$ cat src/rtl/bike_pkg.sv
// Shared constants and types for the bike trip computer.
// No logic: scale factors, speed ceiling and the trip FSM state encoding.
package bike_pkg;
    localparam int MM_PER_M     = 1000;
    localparam int KMH10_FACTOR = 72;   // metres per half-second -> 0.1 km/h
    localparam int SPD_MAX_DEF  = 999;
    localparam int DIST_W_DEF   = 20;

    typedef enum logic [1:0] {IDLE, DIV, DONE} trip_state_t;
    typedef logic [DIST_W_DEF-1:0] dist_t;
endpackage

$ cat src/rtl/seq_divider.sv
// Restoring divider, one quotient bit per cycle MSB first; DVD_W cycles after start.
// done is high during the final iteration cycle; quotient is valid the cycle after.
module seq_divider #(
    parameter int DVD_W = 27,
    parameter int DVS_W = 19
) (
    input  logic             clock,
    input  logic             reset,
    input  logic             start,
    input  logic             abort,
    input  logic [DVD_W-1:0] dividend,
    input  logic [DVS_W-1:0] divisor,
    output logic             busy,
    output logic             done,
    output logic [DVD_W-1:0] quotient
);
    localparam int CNT_W = $clog2(DVD_W);

    logic [CNT_W-1:0] cnt;
    logic [DVS_W:0]   rem;
    logic [DVS_W-1:0] dvs;
    logic [DVS_W+1:0] rem_shift;
    logic [DVS_W:0]   trial;
    logic             fits;

    // quotient doubles as the dividend shift register: its MSB feeds the remainder
    always_comb begin
        rem_shift = {rem, quotient[DVD_W-1]};
        fits      = rem_shift >= {2'b00, dvs};
        trial     = rem_shift[DVS_W:0] - {1'b0, dvs};
    end

    assign done = busy && (cnt == '0);

    always_ff @(posedge clock) begin
        if (!reset) begin
            busy     <= 1'b0;
            cnt      <= '0;
            rem      <= '0;
            dvs      <= '0;
            quotient <= '0;
        end else if (abort) begin
            busy <= 1'b0;
        end else if (start && !busy) begin
            quotient <= dividend;
            dvs      <= divisor;
            rem      <= '0;
            cnt      <= CNT_W'(DVD_W - 1);
            busy     <= 1'b1;
        end else if (busy) begin
            rem      <= fits ? trial : rem_shift[DVS_W:0];
            quotient <= {quotient[DVD_W-2:0], fits};
            if (cnt == '0)
                busy <= 1'b0;
            else
                cnt <= cnt - 1'b1;
        end
    end
endmodule

$ cat src/rtl/trip_computer.sv
// Trip distance from debounced wheel edges, and average speed recomputed each second.
// avg_valid follows a sampled sec_pulse by DVD_W+1 edges (1 edge for a zero elapsed time).
module trip_computer
    import bike_pkg::*;
#(
    parameter int CIRC_MM = 2133,
    parameter int DIST_W  = 20,
    parameter int CUM_W   = 19,
    parameter int LOCKOUT = 8,
    parameter int SPD_MAX = SPD_MAX_DEF
) (
    input  logic              clock,
    input  logic              reset,
    input  logic              wheel_in,
    input  logic              trip_clear,
    input  logic              sec_pulse,
    input  logic [CUM_W-1:0]  half_sec_cum,
    output logic [DIST_W-1:0] dist_m,
    output logic [9:0]        avg_speed,
    output logic              avg_valid,
    output logic              busy
);
    localparam int DVD_W  = DIST_W + 7;
    localparam int LOCK_W = $clog2(LOCKOUT);

    logic              sync1, sync2, sync2_d;
    logic              rise, accept, drain;
    logic [LOCK_W-1:0] lock_cnt;
    logic [12:0]       mm_acc;

    assign rise   = sync2 & ~sync2_d;
    assign accept = rise && (lock_cnt == '0);
    assign drain  = mm_acc >= 13'(MM_PER_M);

    always_ff @(posedge clock) begin
        if (!reset) begin
            sync1    <= 1'b0;
            sync2    <= 1'b0;
            sync2_d  <= 1'b0;
            lock_cnt <= '0;
            mm_acc   <= '0;
            dist_m   <= '0;
        end else begin
            sync1   <= wheel_in;
            sync2   <= sync1;
            sync2_d <= sync2;
            if (accept)
                lock_cnt <= LOCK_W'(LOCKOUT - 1);
            else if (lock_cnt != '0)
                lock_cnt <= lock_cnt - 1'b1;
            // drain keeps running at saturation so mm_acc never overflows
            if (trip_clear) begin
                mm_acc <= '0;
                dist_m <= '0;
            end else begin
                mm_acc <= mm_acc + (accept ? 13'(CIRC_MM) : 13'd0)
                                 - (drain  ? 13'(MM_PER_M) : 13'd0);
                if (drain && dist_m != '1)
                    dist_m <= dist_m + 1'b1;
            end
        end
    end

    trip_state_t      state;
    logic             start, div_busy, div_done, zero_div;
    logic [DVD_W-1:0] dividend, quotient;

    assign dividend = DVD_W'(dist_m) * DVD_W'(KMH10_FACTOR);
    assign start    = (state == IDLE) && sec_pulse && !trip_clear && (half_sec_cum != '0);

    seq_divider #(.DVD_W(DVD_W), .DVS_W(CUM_W)) u_div (
        .clock    (clock),
        .reset    (reset),
        .start    (start),
        .abort    (trip_clear),
        .dividend (dividend),
        .divisor  (half_sec_cum),
        .busy     (div_busy),
        .done     (div_done),
        .quotient (quotient)
    );

    always_ff @(posedge clock) begin
        if (!reset) begin
            state     <= IDLE;
            avg_speed <= '0;
            avg_valid <= 1'b0;
            busy      <= 1'b0;
            zero_div  <= 1'b0;
        end else begin
            avg_valid <= 1'b0;
            if (trip_clear) begin
                state     <= IDLE;
                busy      <= 1'b0;
                avg_speed <= '0;
            end else begin
                case (state)
                    IDLE: if (sec_pulse) begin
                        zero_div <= (half_sec_cum == '0);
                        busy     <= (half_sec_cum != '0);
                        state    <= (half_sec_cum == '0) ? DONE : DIV;
                    end
                    DIV: if (div_done || !div_busy) begin
                        busy  <= 1'b0;
                        state <= div_done ? DONE : IDLE;
                    end
                    DONE: begin
                        if (zero_div)
                            avg_speed <= '0;
                        else if (quotient > DVD_W'(SPD_MAX))
                            avg_speed <= 10'(SPD_MAX);
                        else
                            avg_speed <= quotient[9:0];
                        avg_valid <= 1'b1;
                        state     <= IDLE;
                    end
                    default: state <= IDLE;
                endcase
            end
        end
    end
endmodule

$ cat config.mk
export PLATFORM = ihp-sg13g2
export DESIGN_NAME = trip_computer
export DESIGN_NICKNAME = d
export VERILOG_FILES = /design/src/rtl/bike_pkg.sv /design/src/rtl/seq_divider.sv /design/src/rtl/trip_computer.sv
export SDC_FILE = /design/constraint.sdc
export NUM_CORES = 1
export LEC_CHECK = 0
export BUFFER_PORTS_ARGS = -buffer_cell sg13g2_buf_2
export CAP_MARGIN = 20
export CORE_ASPECT_RATIO = 0.75
export CORE_UTILIZATION = 31
export DETAILED_ROUTE_END_ITERATION = 7
export PLACE_DENSITY_LB_ADDON = 0.25
export SLEW_MARGIN = 40
export SYNTH_ARGS = -nofsm -noshare
export SYNTH_HDL_FRONTEND = slang
export SYNTH_SLANG_ARGS = --single-unit
$ cat constraint.sdc
create_clock -name clock -period 2.32 [get_ports clock]
set_clock_uncertainty 0.05 [all_clocks]
set_input_delay 0.116 -clock clock [delete_from_list [all_inputs] [get_ports clock]]
set_output_delay 0.116 -clock clock [all_outputs]
set_load 0.03 [all_outputs]
==> metrics, run 1 <==
status=complete, but fails checks; failing checks=max-fanout violations; Fmax=459 MHz; I/O Buffers=55; htree depth=5; Tap Count=0; Reg-to-Reg Start=mm_acc[9]; Die Wd=between 200 and 300 um; Hold Crit Start=sync1; gpl congestion=0.479; Placement Rows=50; Fin. Hold Viols=0; most frequent cells in the layout=126 x nand2_1, 126 x tiehi, 123 x dfrbpq_1; share of layout cells above drive strength 1=0.131; synth unique cells=39; register share of total power=0.465; Die Ht=around 230 um; Logic pwr share=0.094; vias post-DR=around 7,400; P&R area growth vs syn=23.2%; synth top area cells=dfrbpq_1 41%, xnor2_1 8.5%, nand2_1 6.0%, o21ai_1 5.3%, nor2_1 5.1%; NetSw=0.00122 W; Switching Share=0.186; Syn Area/Cell=14.3 um2; Worst Hold Class=reg -> reg; Clock Tree Buf Depth=3; Final Instance Area=0.0187 mm2; antenna-violating nets left=0; Synth area leader=dfrbpq_1; total congestion overflow=0; Cell Pwr Density=351 mW/mm2; clock network fraction of total power=0.441; worst endpoint data arrival time=2.37 ns; reg2reg setup slack=0.14 ns; sequential area share after synthesis=0.407; Skew-Pair Late Insertion Delay=0.38 ns; residual DRC count=0; Leak=1930 nW; Top Ports=56; Pint=0.00533 W; FILL cells=3,104; Yosys reg bits=approximately 130; Initial Utilization=0.315; Synth Cell Area=between 0.015 and 0.02 mm2; Hold Path Sink=sync2; Synth top area share=0.407; Tmin final=2.18 ns; WP data required=2.51 ns; Slew Limit Fails=0; critical path fanouts, max=4; largest net degree at the start of global routing=17; die area=between 0.06 and 0.07 mm2; setup violators final=0; Syn. warnings=1; first-pass GRT wire length=a little under 50 mm; Starting DRT DRC Count=372; initial antenna violation count=0; DR pass1 iterations=4; gr usage total=0.0619; detailed placer's ending HPWL=23.3 mm; final worst-path cycle share=0.940; Post-synth top flop=dfrbpq_1; Worst setup EP type=flop; Avg Vias per Cell=roughly 5.6; Setup Crit Path Kind=reg -> reg; Clock Sinks=126; CTS root buf=buf_8; IR drop worst, VDD=0.00746 V; Total Routed Length=30.4 mm; total power=between 0.006 and 0.007 W; CTS tree=done; clock slew at reported path FFs=0.02 ns; Hold Path Depth=1; worst-margin pin slew=~0.33 ns; Core Footprint=between 0.04 and 0.05 mm2; WL/cell=22.7 um; Post-Syn Instances=1,058; n_diodes=0; Placed Area=roughly 0.017 mm2; Num CTS Buffers=49; vias in the first global route=roughly 7,900; R2R cell count=15; startpoint types=flop; r2r endpoint=mm_acc[12]; max-fanout violation count=1; Max Cap Violations=0; Slew headroom=0.869; layout net count=1,364
## registers in the layout, indices dropped and copies added, names as in the netlist, 2 cells and up
name and flops:
state 2, mm_acc 13, avg_speed 10, u_div.cnt 5, u_div.quotient 27, lock_cnt 3, dist_m 20, u_div.dvs 19
u_div.rem 20
## per-stage QoR
| step | setup WS (ns) | instances | setup TNS [ns] | hold slack, ns | utilization |
|---|---|---|---|---|---|
| 3_5_place_dp | 0.0162 | 1250 | 0 | 0.222 | 0.345 |
| 5_1_grt | -0.00163 | 1340 | -0.00163 | 0.238 | 0.388 |
| 2_1_floorplan | 0.208 | 1183 | 0 | 0.157 | - |
| 6_report | 0.139 | 1340 | 0 | 0.218 | 0.388 |
| 3_3_place_gp | 0.0481 | 1250 | 0 | 0.213 | 0.345 |
| 4_1_cts | 0.00757 | 1324 | 0 | 0.214 | 0.384 |
## routing by layer
layer	GRT usage	routed length (um)	vias up
Metal5	0	0	-
Metal2	0.135	15000	3282
Metal4	0	350	0
Metal3	0.114	15100	65
Metal1	-	-	4093
## how the worst max path moves through the flow
stage	startpoint	to	slack, ns	cells after the start
global placement	mm_acc[9]	dist_m[17]	0.05	12
floorplan	dist_m[3]	u_div.quotient[23]	0.21	15
CTS	u_div.quotient[26]	u_div.rem[4]	0.008	14
detailed placement	u_div.quotient[26]	u_div.rem[7]	0.02	14
global route	mm_acc[7]	mm_acc[12]	-0.002	15
finish	mm_acc[9]	mm_acc[12]	0.14	15
## worst max-delay path: stages, from the launching register on
cell and delay [ns]:
dfrbpq_1 0.20, nand4_1 0.13, o21ai_1 0.14, buf_2 0.12
mux2_2 0.20, a21oi_1 0.09, o21ai_1 0.08, a221oi_1 0.16
buf_2 0.13, nand3_1 0.11, a221oi_1 0.17, buf_2 0.13
a21o_1 0.08, a22oi_1 0.07, a21o_1 0.13, a21oi_1 0.07
## cells in the mapped netlist, types with 2 or more instances
master	n
dfrbpq_1	126
nand4_1	10
a21oi_2	3
a22oi_1	32
nor2b_1	22
nand3b_1	3
nand2_1	126
inv_1	44
and2_1	35
and3_1	8
nand2b_1	23
buf_2	14
nor2_1	107
mux2_1	3
buf_4	3
nor4_2	2
nor3_2	9
a21o_1	16
xor2_1	15
a221oi_1	18
nor4_1	10
or2_1	14
or2_2	2
buf_1	60
nor2b_2	5
nor3_1	33
or3_1	3
and4_1	2
o21ai_1	89
or4_2	2
nand3_1	23
xnor2_1	89
nor2_2	12
buf_8	9
a21oi_1	82
## cell families after synthesis
kind of cell | share of synthesized area
AND/OR/NAND/NOR | 0.260
AO/OA/AOI/OAI | 0.159
multiplexers | 0.00490
other | 0.000478
XOR/XNOR | 0.0995
buffers and inverters | 0.0697
flip-flops | 0.407
## layout make-up
class | count | area (um2) | share of cell area
Multi-Input combinational cell | 801 | 7960 | 0.426
Sequential cell | 126 | 6180 | 0.331
Timing Repair Buffer | 192 | 1890 | 0.101
Clock buffer | 49 | 1500 | 0.0805
Tie cell | 126 | 914 | 0.0489
Inverter | 44 | 240 | 0.0128
Clock inverter | 2 | 10.9 | 0.000582
## power groups by stage
stage,sequential [W],clock [W],combinational [W]
2_1_floorplan,0.00306,0,0.000456
3_3_place_gp,0.00307,0,0.000553
3_5_place_dp,0.00307,0,0.000553
4_1_cts,0.00305,0.00293,0.000582
5_1_grt,0.00305,0.00305,0.000689
6_report,0.00305,0.00289,0.000619
## repair_timing
action                                  4_1_cts  5_1_grt
endpoints found under the setup margin        0       38
endpoints found under the hold margin        26        0
setup buffers                                 0       16
hold buffers                                 23        0
resized for setup                             0       10
No activity file was read; power rests on OpenSTA's default activity.
==> run 2, diff against run 1 <==
==> constraint.sdc (replaced) <==
create_clock -name clock -period 2.32 [get_ports clock]
set_clock_uncertainty 0.05 [all_clocks]
set_input_delay 0.348 -clock clock [delete_from_list [all_inputs] [get_ports clock]]
set_output_delay 0.348 -clock clock [all_outputs]
set_load 0.03 [all_outputs]
==> run 2 against run 1 <==
  * Register-to-register slack about the same
  * Hold slack got worse by 0.13 ns
  * Highest routed layer unchanged
  * Sequential power hardly changed
  * Non-clock buffer count decreased by 17
  * The flow still finishes with violations (max-fanout violations)
  * Sequential share of layout area up 0.43 points
  * Die area unchanged
  * Setup slack better by 0.013 ns
  * Global-route usage about the same
==> metrics, run 2 (synthesized netlist as in run 1, its figures left out) <==
status=complete, but fails checks (unchanged); failing checks=max-fanout violations (unchanged); critical path fanouts, max=8 (was 4); startpoint types=flop (unchanged); gr usage total=0.0615 (was 0.0619); Hold Crit Start=wheel_in (was sync1); Worst setup EP type=flop (unchanged); R2R cell count=14 (was 15); DR pass1 iterations=4 (unchanged); largest net degree at the start of global routing=17 (unchanged); setup violators final=0 (unchanged); Die Wd=290 um (unchanged); Cell Pwr Density=353 mW/mm2 (was 351 mW/mm2); Initial Utilization=0.315 (unchanged); Avg Vias per Cell=5.63 (was 5.55); Skew-Pair Late Insertion Delay=0.37 ns (was 0.38 ns); hold_buf cts=0 (was 23); most frequent cells in the layout=126 x nand2_1, 126 x tiehi, 125 x dfrbpq_1 (was 126 x nand2_1, 126 x tiehi, 123 x dfrbpq_1); layout net count=1,347 (was 1,364); CTS tree=done (unchanged); Num CTS Buffers=49 (unchanged); number of flip-flops in the largest register=27 (unchanged); I/O Buffers=55 (unchanged); Top Registers=u_div.quotient (27), dist_m (20), u_div.rem (20) (unchanged); Die Ht=227 um (unchanged); total power=0.00651 W (was 0.00656 W); Slew headroom=0.856 (was 0.869); first-pass GRT wire length=48.3 mm (was 48.5 mm); Reg-to-Reg Start=u_div.quotient[26] (was mm_acc[9]); WHS=0.0862 ns (was 0.218 ns); total congestion overflow=0 (unchanged); final worst-path cycle share=0.935 (was 0.940); Worst Hold Class=in -> reg (was reg -> reg); htree depth=5 (unchanged); max-fanout violation count=1 (unchanged); WP data required=2.51 ns (about the same); Setup Crit Path Kind=reg -> reg (unchanged); WL/cell=22.6 um (was 22.7 um); setup TNS=0 ns (unchanged); share of layout cells above drive strength 1=0.135 (was 0.131); antenna-violating nets left=0 (unchanged); Tmin final=2.17 ns (was 2.18 ns); Fin. Hold Viols=0 (unchanged); residual DRC count=0 (unchanged); Core Footprint=0.0482 mm2 (unchanged); Hold Path Sink=sync1 (was sync2); Total Routed Length=29.9 mm (was 30.4 mm); Top Ports=56 (unchanged); worst-margin pin slew=0.360 ns (was 0.329 ns); Hold Path Depth=2 (was 1); vias in the first global route=7,873 (was 7,908); Top reg by flops=u_div.quotient (unchanged); detailed placer's ending HPWL=23.5 mm (was 23.3 mm); Starting DRT DRC Count=345 (was 372); die area=0.0658 mm2 (unchanged); Fmax=461 MHz (was 459 MHz); # placed instances=1,262 (was 1,250); gpl congestion=0.481 (was 0.479); Clock Sinks=126 (unchanged); Slew Limit Fails=0 (unchanged); Tap Count=0 (unchanged); CTS root buf=buf_8 (unchanged); reg2reg setup slack=0.15 ns (was 0.14 ns); r2r endpoint=u_div.rem[7] (was mm_acc[12]); n_diodes=0 (unchanged); Post-Layout Cell Count=1,323 (was 1,340); worst endpoint data arrival time=2.35 ns (was 2.37 ns); IR drop worst, VDD=0.00422 V (was 0.00746 V); Max Cap Violations=0 (unchanged); Clock Tree Buf Depth=3 (unchanged); slack of the critical path=0.152 ns (was 0.139 ns); clock slew at reported path FFs=0.02 ns (about the same); Placement Rows=50 (unchanged); initial antenna violation count=0 (unchanged); DP Worst Slack=-0.00470 ns (was 0.0162 ns); Leak=1940 nW (was 1930 nW); vias post-DR=7,452 (was 7,440); P&R area growth vs syn=21.5% (was 23.2%)
==> run 2: cell types whose count changed in the layout (fill, tap and decap cells not counted) <==
cell	previous run	this run
a21oi_1	82	81
a21oi_2	3	4
buf_1	86	88
buf_16	16	17
buf_4	6	7
buf_8	40	42
dfrbpq_1	123	125
dfrbpq_2	3	1
dlygate4sd3_1	23	0
==> run 2: how the worst max path moves through the flow <==
stage | startpoint | slack [ns] | to | cells after the start
final | u_div.quotient[26] | 0.15 | u_div.rem[7] | 14
after global routing | dist_m[4] | -0.04 | u_div.quotient[24] | 13
after CTS | mm_acc[9] | 0.05 | dist_m[17] | 12
after detailed placement | half_sec_cum[2] | -0.005 | u_div.quotient[25] | 14
after global placement | half_sec_cum[3] | -0.01 | u_div.quotient[25] | 14
after floorplan | dist_m[3] | 0.21 | u_div.quotient[23] | 15
==> run 2: routing by layer <==
layer / vias up / global-route usage / wire, um
Metal1: 4047 / - / -
Metal5: - / 0 / 0
Metal3: 69 / 0.116 / 15100
Metal4: 0 / 0 / 260
Metal2: 3336 / 0.131 / 14500
==> run 2: worst max-delay path, cell delays in order, from the launching register on <==
cell and delay [ns]:
dfrbpq_1 0.21, nand2b_1 0.10, a221oi_1 0.22, or4_2 0.18, nand4_1 0.14, buf_4 0.12, a21oi_2 0.09, nor3_2 0.06
o21ai_1 0.09, a221oi_1 0.13, nor3_2 0.17, buf_2 0.21, nor3_2 0.08, xnor2_1 0.10, o21ai_1 0.09
==> run 2: power breakdown <==
group	internal [W]	switching (W)	total [W]
combinational	0.000247	0.000331	0.000579
clock	0.00204	0.000840	0.00288
sequential	0.00301	0.0000330	0.00305
==> run 2: cell type report <==
class,instances,area (um2)
clock buffers,49,1500
clock inverters,2,10.9
fillers,3096,29700
inverters,44,240
multi-input cells,801,7960
flip-flops and latches,126,6170
tie cells,126,914
repair buffers,175,1630
==> run 2: through the flow <==
step | util | instance area (um2)
final | 0.383 | 18400
after global routing | 0.383 | 18400
after CTS | 0.380 | 18300
after detailed placement | 0.349 | 16800
after global placement | 0.349 | 16800
after floorplan | - | 16100
==> run 2: timing repair <==
| item | CTS | global route |
|---|---|---|
| setup buffers | 0 | 10 |
| endpoints found under the setup margin | 0 | 29 |
| gates resized for setup | 0 | 7 |
